$ cat src/rtl/core_rst_seq.sv
// Core reset sequencer: holds the core in reset for a minimum time, captures the
// boot vector on release, and drains bus traffic (with timeout) before re-asserting.
module core_rst_seq #(
   parameter int XLEN            = 32,
   parameter int HOLD_CYCLES     = 16,
   parameter int QUIESCE_TIMEOUT = 256
) (
   input  logic            clk,
   input  logic            rst,
   input  logic            rstn_req,
   input  logic [XLEN-1:0] bootvec_in,
   input  logic            quiesce_ack,
   output logic            core_rstn,
   output logic [XLEN-1:0] core_bootvec,
   output logic            quiesce_req,
   output logic            timeout_flag,
   output logic [1:0]      state_o
);

   localparam int HW = $clog2(HOLD_CYCLES + 1);
   localparam int TW = $clog2(QUIESCE_TIMEOUT);
   localparam logic [HW-1:0] HOLD_MAX = HW'(HOLD_CYCLES);
   localparam logic [TW-1:0] TMO_LAST = TW'(QUIESCE_TIMEOUT - 1);

   typedef enum logic [1:0] {
      IN_RST = 2'd0,
      RUN    = 2'd1,
      DRAIN  = 2'd2,
      UNUSED = 2'd3
   } state_t;

   state_t          state, state_n;
   logic [HW-1:0]   hold_cnt, hold_n;
   logic [TW-1:0]   tmo_cnt, tmo_n;
   logic            rstn_n, qreq_n, tf_n;
   logic [XLEN-1:0] bv_n;

   always_ff @(posedge clk) begin
      if (rst) begin
         state        <= IN_RST;
         hold_cnt     <= '0;
         tmo_cnt      <= '0;
         core_rstn    <= 1'b0;
         core_bootvec <= '0;
         quiesce_req  <= 1'b0;
         timeout_flag <= 1'b0;
      end else begin
         state        <= state_n;
         hold_cnt     <= hold_n;
         tmo_cnt      <= tmo_n;
         core_rstn    <= rstn_n;
         core_bootvec <= bv_n;
         quiesce_req  <= qreq_n;
         timeout_flag <= tf_n;
      end
   end

   always_comb begin
      state_n = state;
      hold_n  = hold_cnt;
      tmo_n   = tmo_cnt;
      rstn_n  = core_rstn;
      bv_n    = core_bootvec;
      qreq_n  = quiesce_req;
      tf_n    = timeout_flag;
      unique case (state)
         IN_RST: begin
            rstn_n = 1'b0;
            qreq_n = 1'b0;
            if (hold_cnt != HOLD_MAX) hold_n = hold_cnt + 1'b1;
            if (hold_cnt == HOLD_MAX && rstn_req) begin
               state_n = RUN;
               rstn_n  = 1'b1;
               bv_n    = bootvec_in;
            end
         end
         RUN: begin
            rstn_n = 1'b1;
            qreq_n = 1'b0;
            if (!rstn_req) begin
               state_n = DRAIN;
               qreq_n  = 1'b1;
               tmo_n   = '0;
            end
         end
         DRAIN: begin
            // Committed once entered: rstn_req is not looked at here; ack beats timeout.
            rstn_n = 1'b1;
            qreq_n = 1'b1;
            tmo_n  = tmo_cnt + 1'b1;
            if (quiesce_ack || tmo_cnt == TMO_LAST) begin
               state_n = IN_RST;
               rstn_n  = 1'b0;
               qreq_n  = 1'b0;
               hold_n  = '0;
               tmo_n   = '0;
               if (!quiesce_ack) tf_n = 1'b1;
            end
         end
         default: begin
            state_n = IN_RST;
            rstn_n  = 1'b0;
            qreq_n  = 1'b0;
            hold_n  = '0;
            tmo_n   = '0;
         end
      endcase
   end

   assign state_o = state;

endmodule

$ cat config.mk
export PLATFORM = asap7
export DESIGN_NAME = core_rst_seq
export DESIGN_NICKNAME = d
export VERILOG_FILES = /design/src/rtl/core_rst_seq.sv
export SDC_FILE = /design/constraint.sdc
export NUM_CORES = 1
export LEC_CHECK = 0
export ABC_AREA = 1
export BUFFER_PORTS_ARGS = -buffer_cell BUFx2_ASAP7_75t_R
export CORE_MARGIN = 1
export CORE_UTILIZATION = 54
export CORNER = TC
export CTS_CLUSTER_DIAMETER = 50
export DETAILED_ROUTE_END_ITERATION = 16
export PLACE_DENSITY_LB_ADDON = 0.25
export SYNTH_ARGS = -nofsm -noshare
export SYNTH_HDL_FRONTEND = slang
export SYNTH_SLANG_ARGS = --single-unit
$ cat constraint.sdc
# times in ps, capacitances in fF
create_clock -name clk -period 270 [get_ports clk]
set_input_delay 27 -clock clk [delete_from_list [all_inputs] [get_ports clk]]
set_output_delay 27 -clock clk [all_outputs]
set_load 2 [all_outputs]
$ cat asap7_excerpts/config.mk
# Excerpt of asap7/config.mk
# A value set with ?= is a default, which the design's own settings replace.
export DONT_USE_CELLS          = *x1p*_ASAP7* *xp*_ASAP7*
export DONT_USE_CELLS          += SDF* ICG*
export IO_PLACER_H             ?= M4
export IO_PLACER_V             ?= M5
export MIN_ROUTING_LAYER       ?= M2
export MIN_CLK_ROUTING_LAYER   ?= M4
export MAX_ROUTING_LAYER       ?= M7
$ cat asap7_excerpts/tech.lef
# Excerpt of asap7/lef/asap7_tech_1x_201209.lef
LAYER M2
  TYPE ROUTING ;
  DIRECTION HORIZONTAL ;
  WIDTH 0.018 ;
  PITCH 0.045 0.036 ;
END M2
LAYER M3
  TYPE ROUTING ;
  DIRECTION VERTICAL ;
  PITCH 0.036 ;
  WIDTH 0.018 ;
END M3
LAYER M4
  TYPE ROUTING ;
  DIRECTION HORIZONTAL ;
  PITCH 0.048 ;
  WIDTH 0.024 ;
END M4
LAYER M5
  TYPE ROUTING ;
  DIRECTION VERTICAL ;
  PITCH 0.048 ;
  WIDTH 0.024 ;
END M5
LAYER M6
  TYPE ROUTING ;
  DIRECTION HORIZONTAL ;
  PITCH 0.064 ;
  WIDTH 0.032 ;
END M6
LAYER M7
  TYPE ROUTING ;
  DIRECTION VERTICAL ;
  PITCH 0.064 ;
  WIDTH 0.032 ;
  TYPE ROUTING ;
  DIRECTION VERTICAL ;
END M7
# Excerpt of asap7/lef/asap7sc7p5t_28_R_1x_220121a.lef
SITE asap7sc7p5t
  CLASS CORE ;
  SIZE 0.054 BY 0.270 ;
END asap7sc7p5t
$ cat asap7_excerpts/setRC.tcl
# Excerpt of asap7/setRC.tcl
# Resistance in kohm and capacitance in fF, per um of wire. Final timing uses extracted values instead.
set_layer_rc -layer M2 -resistance 4.62311E-02 -capacitance 1.84542E-01
set_layer_rc -layer M3 -resistance 3.63251E-02 -capacitance 1.53955E-01
set_layer_rc -layer M4 -resistance 2.03083E-02 -capacitance 1.89434E-01
set_layer_rc -layer M5 -resistance 1.93005E-02 -capacitance 1.71593E-01
set_layer_rc -layer M6 -resistance 1.18619E-02 -capacitance 1.76146E-01
set_layer_rc -layer M7 -resistance 1.25311E-02 -capacitance 1.47030E-01
set_wire_rc -signal -resistance 3.23151E-02 -capacitance 1.73323E-01
set_wire_rc -clock -resistance 5.13971E-02 -capacitance 1.44549E-01
$ cat asap7_excerpts/cells.lib
/* Parts of the Liberty data used for synthesis and timing (excerpt, values as in the source). It
   holds, for a selection of cell families, the type with the most total area after synthesis of run
   1. Some cells of the worst setup path after synthesis of run 1 are included. Delay tables are
   given for some arcs of that path, cut to the rows and columns near its slews and loads. The other
   tables are samples, cut to their first index points. All files have the units and conditions of
   the first. Everything else is left out. */
/* asap7/lib/NLDM/asap7sc7p5t_AO_RVT_TT_nldm_211120.lib.gz */
library (asap7sc7p5t_AO_RVT_TT_nldm_211120) {
  delay_model : table_lookup;
  capacitive_load_unit (1,ff);
  leakage_power_unit : "1pW";
  time_unit : "1ps";
  voltage_unit : "1V";
  nom_temperature : 25;
  nom_voltage : 0.7;
  operating_conditions (PVT_0P7V_25C) {
    process : 1;
    temperature : 25;
    voltage : 0.7;
  }
  lu_table_template (delay_template_7x7_x1) {
    variable_1 : input_net_transition;
    variable_2 : total_output_net_capacitance;
  }
  cell (AOI21x1_ASAP7_75t_R) {
    area : 0.11664;
    leakage_power () {
      value : 126.959;
    }
    pin (Y) {
      direction : output;
      function : "(!A1 * !B) + (!A2 * !B)";
      timing () {
        related_pin : "A2";
        timing_sense : negative_unate;
        timing_type : combinational;
        cell_rise (delay_template_7x7_x1) {
          index_1 ("10, 20");
          index_2 ("0.36, 0.72");
          values ( \
            "10.205, 11.6247", \
            "12.4691, 14.1163" \
          );
        }
      }
    }
    pin (A1) {
      direction : input;
      capacitance : 1.11252;
    }
    pin (A2) {
      direction : input;
      capacitance : 0.963289;
    }
    pin (B) {
      direction : input;
      capacitance : 1.13437;
    }
  }
}
/* asap7/lib/NLDM/asap7sc7p5t_INVBUF_RVT_TT_nldm_220122.lib.gz */
library (asap7sc7p5t_INVBUF_RVT_TT_nldm_211120) {
  cell (INVx1_ASAP7_75t_R) {
    area : 0.04374;
    leakage_power () {
      value : 51.1588;
    }
    pin (Y) {
      direction : output;
      function : "!A";
    }
    pin (A) {
      direction : input;
      capacitance : 0.619928;
    }
  }
}
/* asap7/lib/NLDM/asap7sc7p5t_SEQ_RVT_TT_nldm_220123.lib */
library (asap7sc7p5t_SEQ_RVT_TT_nldm_220123) {
  lu_table_template (delay_template_7x7) {
    variable_1 : input_net_transition;
    variable_2 : total_output_net_capacitance;
  }
  power_lut_template (passive_power_template_7x1) {
    variable_1 : input_transition_time;
  }
  cell (DFFHQNx1_ASAP7_75t_R) {
    area : 0.2916;
    leakage_power () {
      value : 229.737;
    }
    pin (QN) {
      direction : output;
      function : "IQN";
      timing () {
        related_pin : "CLK";
        timing_sense : non_unate;
        timing_type : rising_edge;
        cell_fall (delay_template_7x7) {
          index_1 ("5, 10");
          index_2 ("2.88, 5.76, 11.52");
          values ( \
            "58.9449, 71.3712, 92.0028", \
            "60.6831, 73.1098, 93.7363" \
          );
        }
      }
    }
    pin (CLK) {
      direction : input;
      capacitance : 0.474736;
      internal_power () {
        when : "(!D * !QN)";
        fall_power (passive_power_template_7x1) {
          index_1 ("5, 10, 20");
          values ( \
            "0.573837, 0.570405, 0.564506" \
          );
        }
      }
    }
    pin (D) {
      direction : input;
      capacitance : 0.558822;
    }
    ff (IQN,IQNN) {
      clocked_on : "CLK";
      next_state : "!D";
    }
  }
}
/* asap7/lib/NLDM/asap7sc7p5t_SIMPLE_RVT_TT_nldm_211120.lib.gz */
library (asap7sc7p5t_SIMPLE_RVT_TT_nldm_211120) {
  lu_table_template (delay_template_7x7_x1) {
    variable_1 : input_net_transition;
    variable_2 : total_output_net_capacitance;
  }
  power_lut_template (power_template_7x7_x1) {
    variable_1 : input_transition_time;
    variable_2 : total_output_net_capacitance;
  }
  cell (NAND2x2_ASAP7_75t_R) {
    area : 0.1458;
    pin (Y) {
      direction : output;
      function : "(!A) + (!B)";
      timing () {
        related_pin : "B";
        timing_sense : negative_unate;
        timing_type : combinational;
        cell_rise (delay_template_7x7_x1) {
          index_1 ("20, 40, 80");
          index_2 ("1.44, 2.88, 5.76");
          values ( \
            "13.4508, 16.9193, 22.8014", \
            "17.9853, 22.6464, 30.0821", \
            "24.4276, 30.8978, 40.9095" \
          );
        }
      }
    }
    pin (A) {
      direction : input;
      capacitance : 1.92205;
    }
    pin (B) {
      direction : input;
      capacitance : 2.03952;
    }
  }
  cell (NAND3x1_ASAP7_75t_R) {
    area : 0.16038;
    leakage_power () {
      value : 116.986;
    }
    pin (Y) {
      direction : output;
      function : "(!A) + (!B) + (!C)";
      internal_power () {
        related_pin : "C";
        rise_power (power_template_7x7_x1) {
          index_1 ("5, 10");
          index_2 ("0.72, 1.44, 2.88");
          values ( \
            "0.497539, 0.49749, 0.497031", \
            "0.488128, 0.490475, 0.491423" \
          );
        }
      }
    }
    pin (A) {
      direction : input;
      capacitance : 1.29358;
    }
    pin (B) {
      direction : input;
      capacitance : 1.26033;
    }
    pin (C) {
      direction : input;
      capacitance : 1.208;
    }
  }
  cell (NOR2x1_ASAP7_75t_R) {
    area : 0.08748;
    leakage_power () {
      value : 82.0628;
    }
    pin (Y) {
      direction : output;
      function : "(!A * !B)";
    }
    pin (A) {
      direction : input;
      capacitance : 1.00136;
    }
    pin (B) {
      direction : input;
      capacitance : 1.01718;
    }
  }
  cell (NOR2x2_ASAP7_75t_R) {
    area : 0.1458;
    pin (Y) {
      direction : output;
      function : "(!A * !B)";
      timing () {
        related_pin : "B";
        timing_sense : negative_unate;
        timing_type : combinational;
        cell_fall (delay_template_7x7_x1) {
          index_1 ("10, 20, 40");
          index_2 ("2.88, 5.76, 11.52, 23.04");
          values ( \
            "11.6296, 16.5004, 25.9813, 44.7766", \
            "14.945, 20.0166, 29.4381, 48.2054", \
            "19.7415, 26.3428, 36.6075, 55.2911" \
          );
        }
      }
    }
    pin (A) {
      direction : input;
      capacitance : 1.93079;
    }
    pin (B) {
      direction : input;
      capacitance : 2.05083;
    }
  }
}
# [Use of the excerpt's cells after synthesis of run 1]
[synth_cell_usage] lib_cell="DFFHQNx1" count=50 total_area_um2=14.580
[synth_cell_usage] lib_cell="NAND3x1" count=34 total_area_um2=5.453
[synth_cell_usage] lib_cell="AOI21x1" count=40 total_area_um2=4.666
[synth_cell_usage] lib_cell="INVx1" count=50 total_area_um2=2.187
[synth_cell_usage] lib_cell="NOR2x1" count=18 total_area_um2=1.575
[synth_cell_usage] lib_cell="NAND2x2" count=3 total_area_um2=0.437
[synth_cell_usage] lib_cell="NOR2x2" count=2 total_area_um2=0.292
[synth_cell_usage] lib_cell="other types (16)" count=96 total_area_um2=9.040
[synth_cell_usage] lib_cell="all cells" count=293 total_area_um2=38.229

# [Worst setup path after synthesis of run 1, arc by arc]
# OpenSTA, ideal clock, no wires.
[synth_path_start] path_kind="flip-flop to flip-flop" launch_clk_at_ps=0.0
[synth_path_arcs] lib_cell="DFFHQNx1" pins="CLK to QN" edge_in_out="rise to fall" input_slew_ps=0.0 output_load_fF=5.72 arc_delay_ps=69.5 out_arrival_ps=69.5
[synth_path_arcs] lib_cell="NAND2x2" pins="B to Y" edge_in_out="fall to rise" input_slew_ps=52.9 output_load_fF=2.05 arc_delay_ps=22.3 out_arrival_ps=91.8
[synth_path_arcs] lib_cell="NOR2x2" pins="B to Y" edge_in_out="rise to fall" input_slew_ps=24.0 output_load_fF=3.33 arc_delay_ps=16.7 out_arrival_ps=108.5
[synth_path_arcs] lib_cell="NAND2x2" pins="B to Y" edge_in_out="fall to rise" input_slew_ps=24.0 output_load_fF=3.00 arc_delay_ps=18.3 out_arrival_ps=126.8
[synth_path_arcs] lib_cell="NOR2x2" pins="B to Y" edge_in_out="rise to fall" input_slew_ps=21.3 output_load_fF=6.23 arc_delay_ps=21.2 out_arrival_ps=148.0
[synth_path_arcs] lib_cell="NAND2x2" pins="B to Y" edge_in_out="fall to rise" input_slew_ps=29.6 output_load_fF=5.60 arc_delay_ps=25.9 out_arrival_ps=174.0
[synth_path_arcs] lib_cell="BUFx3" pins="A to Y" edge_in_out="rise to rise" input_slew_ps=33.4 output_load_fF=10.00 arc_delay_ps=36.3 out_arrival_ps=210.3
[synth_path_arcs] lib_cell="NAND2x1" pins="B to Y" edge_in_out="rise to fall" input_slew_ps=33.5 output_load_fF=0.96 arc_delay_ps=13.3 out_arrival_ps=223.6
[synth_path_arcs] lib_cell="AOI21x1" pins="A2 to Y" edge_in_out="fall to rise" input_slew_ps=15.3 output_load_fF=0.56 arc_delay_ps=12.3 out_arrival_ps=235.8
[synth_capture] arrival_ps=235.8 required_ps=248.5 setup_slack_ps=12.7

==> flow_metrics.env, run 1 <==
export IMPL_worst_pin_slew_ps=115
export IMPL_path_class="reg2reg"
export IMPL_ys_seq_elements=50
export IMPL_grt_pass1_vias=2782
export IMPL_nets=439
export IMPL_fin_ws_ps=-3.88
export IMPL_leakagePower_nw=46.5
export IMPL_post_place_cells=419
export IMPL_start_util_pct=56.4
export IMPL_critPathLaunch="hold_cnt[2]$_SDFFE_PP0P_"
export IMPL_clkTransAtPathRegs_ps=47
export IMPL_maxCapViolCount=0
export IMPL_synthSimpleGateAreaFrac_pct=33.1
export IMPL_die_y_um=10.4
export IMPL_final_common_cell="BUFx2"
export IMPL_stdcell_area_um2=48.5
export IMPL_syn_num_nets=329
export IMPL_antennaDiodeCount=0
export IMPL_hold_depth=4
export IMPL_grt_pass1_wl_um=1160
export IMPL_clock_path_buffers=2
export IMPL_r2r_end="core_bootvec[31]$_SDFFE_PP0P_"
export IMPL_final_cell_mix="BUFx2 (113), INVx1 (50), DFFHQNx1 (50), NAND2x1 (47), AOI21x1 (40)"
export IMPL_synth_xor_area_share_pct=1.68
export IMPL_io_pins=73
export IMPL_post_dp_cell_area_um2=45.0
export IMPL_hpwl_um=494
export IMPL_worst_setup_path_start_kind="flip-flop"
export IMPL_synth_compound_area_share_pct=17.7
export IMPL_coreArea_um2=67.8
export IMPL_ys_seq_area_share_pct=38.1
export IMPL_die_area_um2=108
export IMPL_worstHoldEndpoint="core_bootvec[18]$_SDFFE_PP0P_"
export IMPL_rsz0062_at_grt="no"
export IMPL_worstSkewPairLatency_ps=58
export IMPL_ant_nets=0
export IMPL_r2r_slack_ps=-4
export IMPL_synth_comb_area_leader="simple AND/OR/NAND/NOR gates"
export IMPL_final_max_slew_viol_count=0
export IMPL_drt_iter0_markers=103
export IMPL_setup_tns_final_ps=-18.5
export IMPL_synth_fa_ha_area_share_pct=0
export IMPL_drive_above_1_share_pct=35.6
export IMPL_cts_tree="done"
export IMPL_hold_start="bootvec_in[18]"
export IMPL_r2r_start="hold_cnt[2]$_SDFFE_PP0P_"
export IMPL_status="finished with violations"
export IMPL_area_growth_pct=26.9
export IMPL_min_period_ps=274
export IMPL_place_gp_congestion=0.504
export IMPL_dr_pass1_iters=3
export IMPL_timing_final_crit_share_pct=101
export IMPL_ys_warn_count=1
export IMPL_failed_checks="negative setup slack"
export IMPL_io_buffers=72
export IMPL_num_rows=30
export IMPL_grt_util_all_layers_pct=8.07
export IMPL_layout_cells_non_filler=464
export IMPL_cp_required_ps=325
export IMPL_h_tree_depth=2
export IMPL_wl_um=680
export IMPL_fin_skew_ps=6.65
export IMPL_pre_cts_ws_ps=16.5
export IMPL_grt_overflow_total=0
export IMPL_crit_arrival_ps=329
export IMPL_utilization_pct=71.6
export IMPL_grt_max_degree=33
export IMPL_avgSynthCellArea_um2=0.130
export IMPL_max_clock_freq_ghz=3.65
export IMPL_cts_inserted_buffers=5
export IMPL_cts_sinks=50
export IMPL_cp_end_kind="flip-flop"
export IMPL_critPathMaxFanout=32
export IMPL_cts_root_buf="BUFx2"
export IMPL_wire_per_inst_um=1.47
export IMPL_reg2reg_depth=7
export IMPL_synth_cell_types=23
export IMPL_ir_worst_vdd_uv=2880
export IMPL_relSlewSlack_pct=63.9
export IMPL_vias=2729
export IMPL_vias_per_cell=5.88
export IMPL_drcViolationCount=0
export IMPL_p_per_area_nw_per_um2=7440
export IMPL_hold_class="in2reg"
export IMPL_hold_viol=0
export IMPL_synthCells=293
export IMPL_setup_viol=9
export IMPL_synthesis_area_um2=38.2
export IMPL_die_x_um=10.4
worst max path at each step:
stage / end / slack [ps] / cells past startpoint
finish: core_bootvec[31]$_SDFFE_PP0P_ / -4 / 7
global route: core_bootvec[31]$_SDFFE_PP0P_ / 2 / 8
CTS: core_bootvec[0]$_SDFFE_PP0P_ / 7 / 8
detailed placement: tmo_cnt[6]$_SDFFE_PP0P_ / 16 / 8
global placement: tmo_cnt[6]$_SDFFE_PP0P_ / 18 / 8
floorplan: core_bootvec[11]$_SDFFE_PP0P_ / 13 / 8
per-stage QoR:
| stage | total power [mW] | hold WS (ps) |
|---|---|---|
| after CTS | 0.362 | 6.00 |
| after floorplan | 0.242 | 39.3 |
| after detailed placement | 0.254 | 54.8 |
| after global routing | 0.370 | 4.14 |
| final | 0.361 | 7.35 |
| after global placement | 0.254 | 54.7 |
metal layers:
layer | wire length [µm] | vias to the layer above | track usage [%] | share of wire (%)
M1 | - | 1131 | - | -
M6 | 0 | 0 | 0 | 0
M7 | 0 | - | 0 | 0
M5 | 36 | 0 | 3.57 | 5.3
M3 | 339 | 139 | 16.5 | 50
M4 | 47 | 47 | 2.00 | 6.9
M2 | 256 | 1412 | 17.2 | 38
layout make-up:
type,count,area [µm²]
Inverter,52,2.30
Sequential cell,50,14.6
Timing Repair Buffer,119,9.13
Multi-Input combinational cell,175,20.0
Fill cell,343,19.3
Clock buffer,8,0.714
Tap cell,60,1.75
state kept, by name (all words and copies together) (netlist names):
register,flops
core_bootvec,32
tmo_cnt,8
hold_cnt,5
state_o,2
core_rstn,1
quiesce_req,1
timeout_flag,1
synth_stat cells, drive strengths merged:
library cell | number | share of area, %
INV | 52 | 6.0
DFFHQN | 50 | 38
NAND2 | 50 | 12
AOI21 | 40 | 12
NAND3 | 34 | 14
NOR2 | 20 | 4.9
BUF | 16 | 3.4
AO21 | 7 | 1.6
OAI21 | 7 | 2.1
AND2 | 3 | 0.69
AND3 | 3 | 0.69
AOI211 | 2 | 0.92
OA21 | 2 | 0.53
XNOR2 | 2 | 0.84
XOR2 | 2 | 0.84
NOR3 | 1 | 0.42
OA211 | 1 | 0.31
OR3 | 1 | 0.23
power breakdown:
part	internal (mW)	total, mW	switching, mW
Combinational	0.0170	0.0336	0.0165
Sequential	0.218	0.219	0.000973
Clock	0.0391	0.108	0.0691
cell families (layout without fill, tap and decap cells):
kind of cell,after synthesis,count (layout)
compound gates,59,59
xor+xnor,4,4
buf+inv,68,179
flops,50,50
simple gates,112,112
critical path, cell delays in order, from the launching register on:
cell	delay, ps
DFFHQNx1	76
NAND2x2	24
NOR2x2	17
NAND2x2	19
NOR2x2	16
BUFx10	34
NAND3x1	35
AOI21x1	16
what timing repair did:
action                     in CTS  in global routing
hold buffers                   36                  0
setup endpoints to repair       0                  6
setup buffers                   0                  1
resized for setup               0                  2
hold endpoints to repair       32                  0
No activity file was read; power rests on OpenSTA's default activity.
==> run 2: changes to the inputs <==
--- a/config.mk
+++ b/config.mk
@@ -13,6 +13,7 @@
 export CTS_CLUSTER_DIAMETER = 50
 export DETAILED_ROUTE_END_ITERATION = 16
 export PLACE_DENSITY_LB_ADDON = 0.25
+export REMOVE_ABC_BUFFERS = 1
 export SYNTH_ARGS = -nofsm -noshare
 export SYNTH_HDL_FRONTEND = slang
 export SYNTH_SLANG_ARGS = --single-unit
==> flow_metrics.env, run 2 (synthesis results as in run 1) <==
export IMPL_h_tree_depth=2
export IMPL_coreArea_um2=67.8
export IMPL_r2r_start="hold_cnt[2]$_SDFFE_PP0P_"
export IMPL_p_per_area_nw_per_um2=7540
export IMPL_wire_per_inst_um=1.48
export IMPL_fin_skew_ps=6.87
export IMPL_grt_pass1_vias=2748
export IMPL_cts_sinks=50
export IMPL_maxCapViolCount=0
export IMPL_area_growth_pct=26.3
export IMPL_largest_reg_flops=32
export IMPL_hpwl_um=504
export IMPL_wl_um=682
export IMPL_die_area_um2=108
export IMPL_reg2reg_depth=8
export IMPL_grt_overflow_total=0
export IMPL_status="completed"
export IMPL_wl_m2_um=255
export IMPL_r2r_end="core_bootvec[22]$_SDFFE_PP0P_"
export IMPL_drt_iter0_markers=50
export IMPL_antennaDiodeCount=0
export IMPL_hold_depth=4
export IMPL_highest_layer="M5"
export IMPL_place_gp_congestion=0.519
export IMPL_io_pins=73
export IMPL_die_y_um=10.4
export IMPL_wl_m4_um=48
export IMPL_drcViolationCount=0
export IMPL_final_max_slew_viol_count=0
export IMPL_crit_arrival_ps=296
export IMPL_worstHoldEndpoint="core_bootvec[3]$_SDFFE_PP0P_"
export IMPL_worstSkewPairLatency_ps=57
export IMPL_start_util_pct=56.4
export IMPL_critPathMaxFanout=17
export IMPL_path_class="reg2reg"
export IMPL_clkTransAtPathRegs_ps=44
export IMPL_final_cell_mix="BUFx2 (112), INVx1 (50), DFFHQNx1 (50), NAND2x1 (46), AOI21x1 (40)"
export IMPL_io_buffers=72
export IMPL_relSlewSlack_pct=69.6
export IMPL_layout_cells_non_filler=461
export IMPL_final_common_cell="BUFx2"
export IMPL_stdcell_area_um2=48.3
export IMPL_leakagePower_nw=45.8
export IMPL_drive_above_1_share_pct=35.4
export IMPL_setup_viol=0
export IMPL_ant_nets=0
export IMPL_cts_tree="done"
export IMPL_rsz0062_at_grt="no"
export IMPL_timing_final_crit_share_pct=94.2
export IMPL_post_place_cells=418
export IMPL_r2r_slack_ps=16
export IMPL_worst_pin_slew_ps=97.2
export IMPL_clock_path_buffers=2
export IMPL_reg_top3="core_bootvec: 32 flops, tmo_cnt: 8 flops, hold_cnt: 5 flops"
export IMPL_max_clock_freq_ghz=3.93
export IMPL_vias_per_cell=5.80
export IMPL_cp_end_kind="flip-flop"
export IMPL_post_dp_cell_area_um2=44.9
export IMPL_grt_pass1_wl_um=1160
export IMPL_cts_root_buf="BUFx2"
export IMPL_grt_max_degree=33
export IMPL_nets=436
export IMPL_min_period_ps=254
export IMPL_hold_class="in2reg"
export IMPL_hold_viol=0
export IMPL_dr_pass1_iters=3
export IMPL_largest_register="core_bootvec"
export IMPL_vias=2675
export IMPL_cts_inserted_buffers=5
export IMPL_ir_worst_vdd_uv=2580
export IMPL_hold_start="bootvec_in[3]"
export IMPL_cp_required_ps=312
export IMPL_worst_setup_path_start_kind="flip-flop"
export IMPL_grt_util_all_layers_pct=8.14
export IMPL_num_rows=30
export IMPL_dr_wl_m3_um=336
export IMPL_die_x_um=10.4
-- run 2: cell count changes in the layout (fill, tap and decap cells not counted), sizes merged --
cell / before / now
BUF: 127 / 124
-- run 2: worst max path at each step --
| stage | depth (start not counted) | end | startpoint | slack, ps |
|---|---|---|---|---|
| 4_1_cts | 8 | core_bootvec[25]$_SDFFE_PP0P_ | hold_cnt[2]$_SDFFE_PP0P_ | 7 |
| 3_3_place_gp | 8 | tmo_cnt[6]$_SDFFE_PP0P_ | tmo_cnt[0]$_SDFFE_PP0P_ | 17 |
| 3_5_place_dp | 8 | tmo_cnt[6]$_SDFFE_PP0P_ | tmo_cnt[0]$_SDFFE_PP0P_ | 15 |
| 5_1_grt | 8 | tmo_cnt[6]$_SDFFE_PP0P_ | tmo_cnt[0]$_SDFFE_PP0P_ | 7 |
| 2_1_floorplan | 7 | core_bootvec[0]$_SDFFE_PP0P_ | hold_cnt[3]$_SDFFE_PP0P_ | -123 |
| 6_report | 8 | core_bootvec[22]$_SDFFE_PP0P_ | hold_cnt[2]$_SDFFE_PP0P_ | 16 |
-- run 2: power breakdown --
| group | leakage, nW | switching [mW] | internal [mW] |
|---|---|---|---|
| clock | 0.853 | 0.0671 | 0.0447 |
| sequential | 10.9 | 0.00104 | 0.218 |
| combinational | 34.0 | 0.0162 | 0.0168 |
| total | 45.8 | 0.0844 | 0.280 |
-- run 2: critical path: stages (launching register included) --
cell	delay (ps)
DFFHQNx1	69
NAND2x2	21
NOR2x2	16
NAND2x2	19
NOR2x2	16
NAND2x2	26
BUFx6f	34
NAND2x1	16
AOI21x1	14
-- run 2: final cells by class --
type	instances	area (µm²)
fill	357	19.5
inverter	52	2.30
timing repair buffer	116	8.78
tap	60	1.75
sequential	50	14.6
multi-input combinational	175	20.1
clock buffer	8	0.758
-- run 2: layer usage --
| layer | track usage, % | vias to the layer above |
|---|---|---|
| M7 | 0 | - |
| M6 | 0 | 0 |
| M5 | 3.69 | 0 |
| M4 | 2.40 | 48 |
| M3 | 16.4 | 131 |
| M2 | 17.3 | 1371 |
| M1 | - | 1125 |
-- run 2: timing repair --
item / CTS / global route
setup buffers: 0 / 1
hold endpoints to repair: 33 / 2
endpoints found under the setup margin: 0 / 13
hold buffers: 33 / 1
gates resized for setup: 0 / 1
-- run 2: per-stage QoR --
stage | hold WS (ps) | total power [mW] | util (%) | setup slack (ps) | TNS (ps)
2_1_floorplan | 21.7 | 0.237 | - | -123 | -4176
3_3_place_gp | 52.1 | 0.254 | 66.2 | 17.4 | 0
3_5_place_dp | 53.1 | 0.254 | 66.2 | 14.8 | 0
4_1_cts | 0.621 | 0.365 | 70.9 | 6.94 | 0
5_1_grt | 3.44 | 0.372 | 71.2 | 6.58 | 0
6_report | 7.33 | 0.364 | 71.2 | 15.6 | 0
==> run 3: changes to the inputs <==
--- a/config.mk
+++ b/config.mk
@@ -8,7 +8,7 @@
 export ABC_AREA = 1
 export BUFFER_PORTS_ARGS = -buffer_cell BUFx2_ASAP7_75t_R
 export CORE_MARGIN = 1
-export CORE_UTILIZATION = 54
+export CORE_UTILIZATION = 29
 export CORNER = TC
 export CTS_CLUSTER_DIAMETER = 50
 export DETAILED_ROUTE_END_ITERATION = 16
==> flow_metrics.env, run 3 (synthesis results as in run 1) <==
export IMPL_clock_path_buffers=2
export IMPL_grt_overflow_total=0
export IMPL_cts_sinks=50
export IMPL_final_max_slew_viol_count=0
export IMPL_cts_tree="done"
export IMPL_dr_pass1_iters=3
export IMPL_h_tree_depth=2
export IMPL_critPathMaxFanout=5
export IMPL_start_util_pct=29.4
export IMPL_ir_worst_vdd_uv=2080
export IMPL_hold_depth=2
export IMPL_hpwl_um=531
export IMPL_reg2reg_depth=8
export IMPL_grt_util_all_layers_pct=5.12
export IMPL_die_y_um=13.5
export IMPL_rsz0062_at_grt="no"
export IMPL_worstSkewPairLatency_ps=59
export IMPL_drcViolationCount=0
export IMPL_die_area_um2=182
export IMPL_nets=431
export IMPL_max_clock_freq_ghz=3.94
export IMPL_grt_pass1_vias=2783
export IMPL_clkTransAtPathRegs_ps=29
export IMPL_largest_register="core_bootvec"
export IMPL_ant_nets=0
export IMPL_power_switching_mw=0.0893
export IMPL_setup_viol=0
export IMPL_crit_arrival_ps=299
export IMPL_critPathLaunch="tmo_cnt[0]$_SDFFE_PP0P_"
export IMPL_reg_top3="core_bootvec: 32 flops, tmo_cnt: 8 flops, hold_cnt: 5 flops"
export IMPL_hold_ws_ps=3.90
export IMPL_cts_inserted_buffers=5
export IMPL_final_cell_mix="BUFx2 (104), INVx1 (50), DFFHQNx1 (50), NAND2x1 (47), AOI21x1 (40)"
export IMPL_seqPwrFrac_pct=60.7
export IMPL_hold_class="in2reg"
export IMPL_vias_per_cell=5.59
export IMPL_multi_input_area_um2=20.0
export IMPL_cp_cell_sequence="NOR2x1 -> NAND2x1 -> NOR2x1 -> NAND2x1 -> INVx1 -> NAND2x1 -> NAND2x1 -> NOR2x1"
export IMPL_timing_final_crit_share_pct=94.0
export IMPL_worst_setup_path_start_kind="flip-flop"
export IMPL_cp_end_kind="flip-flop"
export IMPL_netSwitchingFraction_pct=24.7
export IMPL_io_buffers=72
export IMPL_status="completed"
export IMPL_area_growth_pct=26.8
export IMPL_final_common_cell="BUFx2"
export IMPL_clockPowerShare_pct=30.4
export IMPL_worst_pin_slew_ps=91.8
export IMPL_r2r_start="tmo_cnt[0]$_SDFFE_PP0P_"
export IMPL_drt_iter0_markers=40
export IMPL_hold_start="rst"
export IMPL_die_x_um=13.5
export IMPL_stdcell_area_um2=48.5
export IMPL_place_gp_congestion=0.531
export IMPL_grt_pass1_wl_um=1230
export IMPL_min_period_ps=254
export IMPL_relSlewSlack_pct=71.3
export IMPL_cp_common_cell="NAND2x1"
export IMPL_comb_power_share_pct=8.9
export IMPL_num_rows=42
export IMPL_io_pins=73
export IMPL_crit_end="tmo_cnt[6]$_SDFFE_PP0P_"
export IMPL_cp_required_ps=315
export IMPL_drive_above_1_share_pct=34.2
export IMPL_path_class="reg2reg"
export IMPL_cp_slowest_cell="DFFHQNx1"
export IMPL_setup_tns_final_ps=0
export IMPL_r2r_slack_ps=16
export IMPL_cts_root_buf="BUFx4"
export IMPL_seq_area_um2=14.6
export IMPL_hold_viol=0
export IMPL_r2r_end="tmo_cnt[6]$_SDFFE_PP0P_"
export IMPL_wl_um=730
export IMPL_intPower_mw=0.273
export IMPL_slowest_delay_ps=66
export IMPL_nFillCells=616
export IMPL_maxCapViolCount=0
export IMPL_fin_skew_ps=4.03
export IMPL_vias=2678
export IMPL_wire_per_inst_um=1.52
export IMPL_ctsResizeCount=0
export IMPL_largest_reg_flops=32
export IMPL_antennaDiodeCount=0
export IMPL_p_per_area_nw_per_um2=7460
export IMPL_leakagePower_nw=45.1
export IMPL_post_dp_cell_area_um2=45.5
export IMPL_coreArea_um2=130
export IMPL_grt_max_degree=33
==> run 3: cell count changes in the layout (fill, tap and decap cells not counted) <==
cell | before | now
NAND2x2 | 4 | 3
NAND2x1 | 46 | 47
INVx5 | 0 | 1
BUFx2 | 112 | 104
BUFx6f | 3 | 4
BUFx10 | 1 | 0
INVx3 | 0 | 1
BUFx4 | 0 | 5
BUFx4f | 1 | 0
BUFx3 | 7 | 3
==> run 3: per-layer routing <==
metal	up-vias	GRT usage (%)	routed length, µm
M7	-	0	0
M1	1114	-	-
M5	0	1.50	30
M2	1389	11.5	308
M3	137	10.1	331
M6	0	0	0
M4	38	1.83	60
==> run 3: per-stage QoR <==
stage          setup WS, ps  total power [mW]  std cells  utilization (%)
2_1_floorplan          -123             0.237        277                -
3_3_place_gp           16.5             0.254        440             35.0
3_5_place_dp           15.4             0.254        440             35.0
4_1_cts                13.8             0.367        479             37.4
5_1_grt                1.67             0.373        479             37.4
6_report               16.2             0.362        479             37.4
==> run 3: how the worst min path moves through the flow <==
stage	to	slack, ps
detailed placement	tmo_cnt[7]$_SDFFE_PP0P_	55
finish	core_bootvec[20]$_SDFFE_PP0P_	4
CTS	core_bootvec[20]$_SDFFE_PP0P_	4
global route	core_bootvec[31]$_SDFFE_PP0P_	6
floorplan	core_bootvec[0]$_SDFFE_PP0P_	22
global placement	tmo_cnt[7]$_SDFFE_PP0P_	55
==> run 3: repair_timing <==
action | 4_1_cts | 5_1_grt
hold buffers | 32 | 0
setup buffers | 0 | 0
endpoints found under the hold margin | 32 | 0
==> run 3: critical path, delay by kind of cell (launching register included) <==
kind	cells	cell delay, ps
flip-flops	1	66
AND/OR/NAND/NOR	7	159
buffers and inverters	1	15
==> run 3: final cells by class <==
type	instances	share of cell area (%)
Sequential cell	50	30.1
Multi-Input combinational cell	175	41.3
Timing Repair Buffer	111	17.4
Inverter	52	4.75
Tap cell	84	5.05
Clock buffer	5	1.05
Clock inverter	2	0.361
==> run 3: power by group through the flow <==
stage          combinational, mW  clock (mW)  sequential (mW)
2_1_floorplan            0.00745           0            0.229
3_3_place_gp              0.0247           0            0.230
3_5_place_dp              0.0246           0            0.230
4_1_cts                   0.0324       0.114            0.220
5_1_grt                   0.0339       0.119            0.220
6_report                  0.0321       0.110            0.220
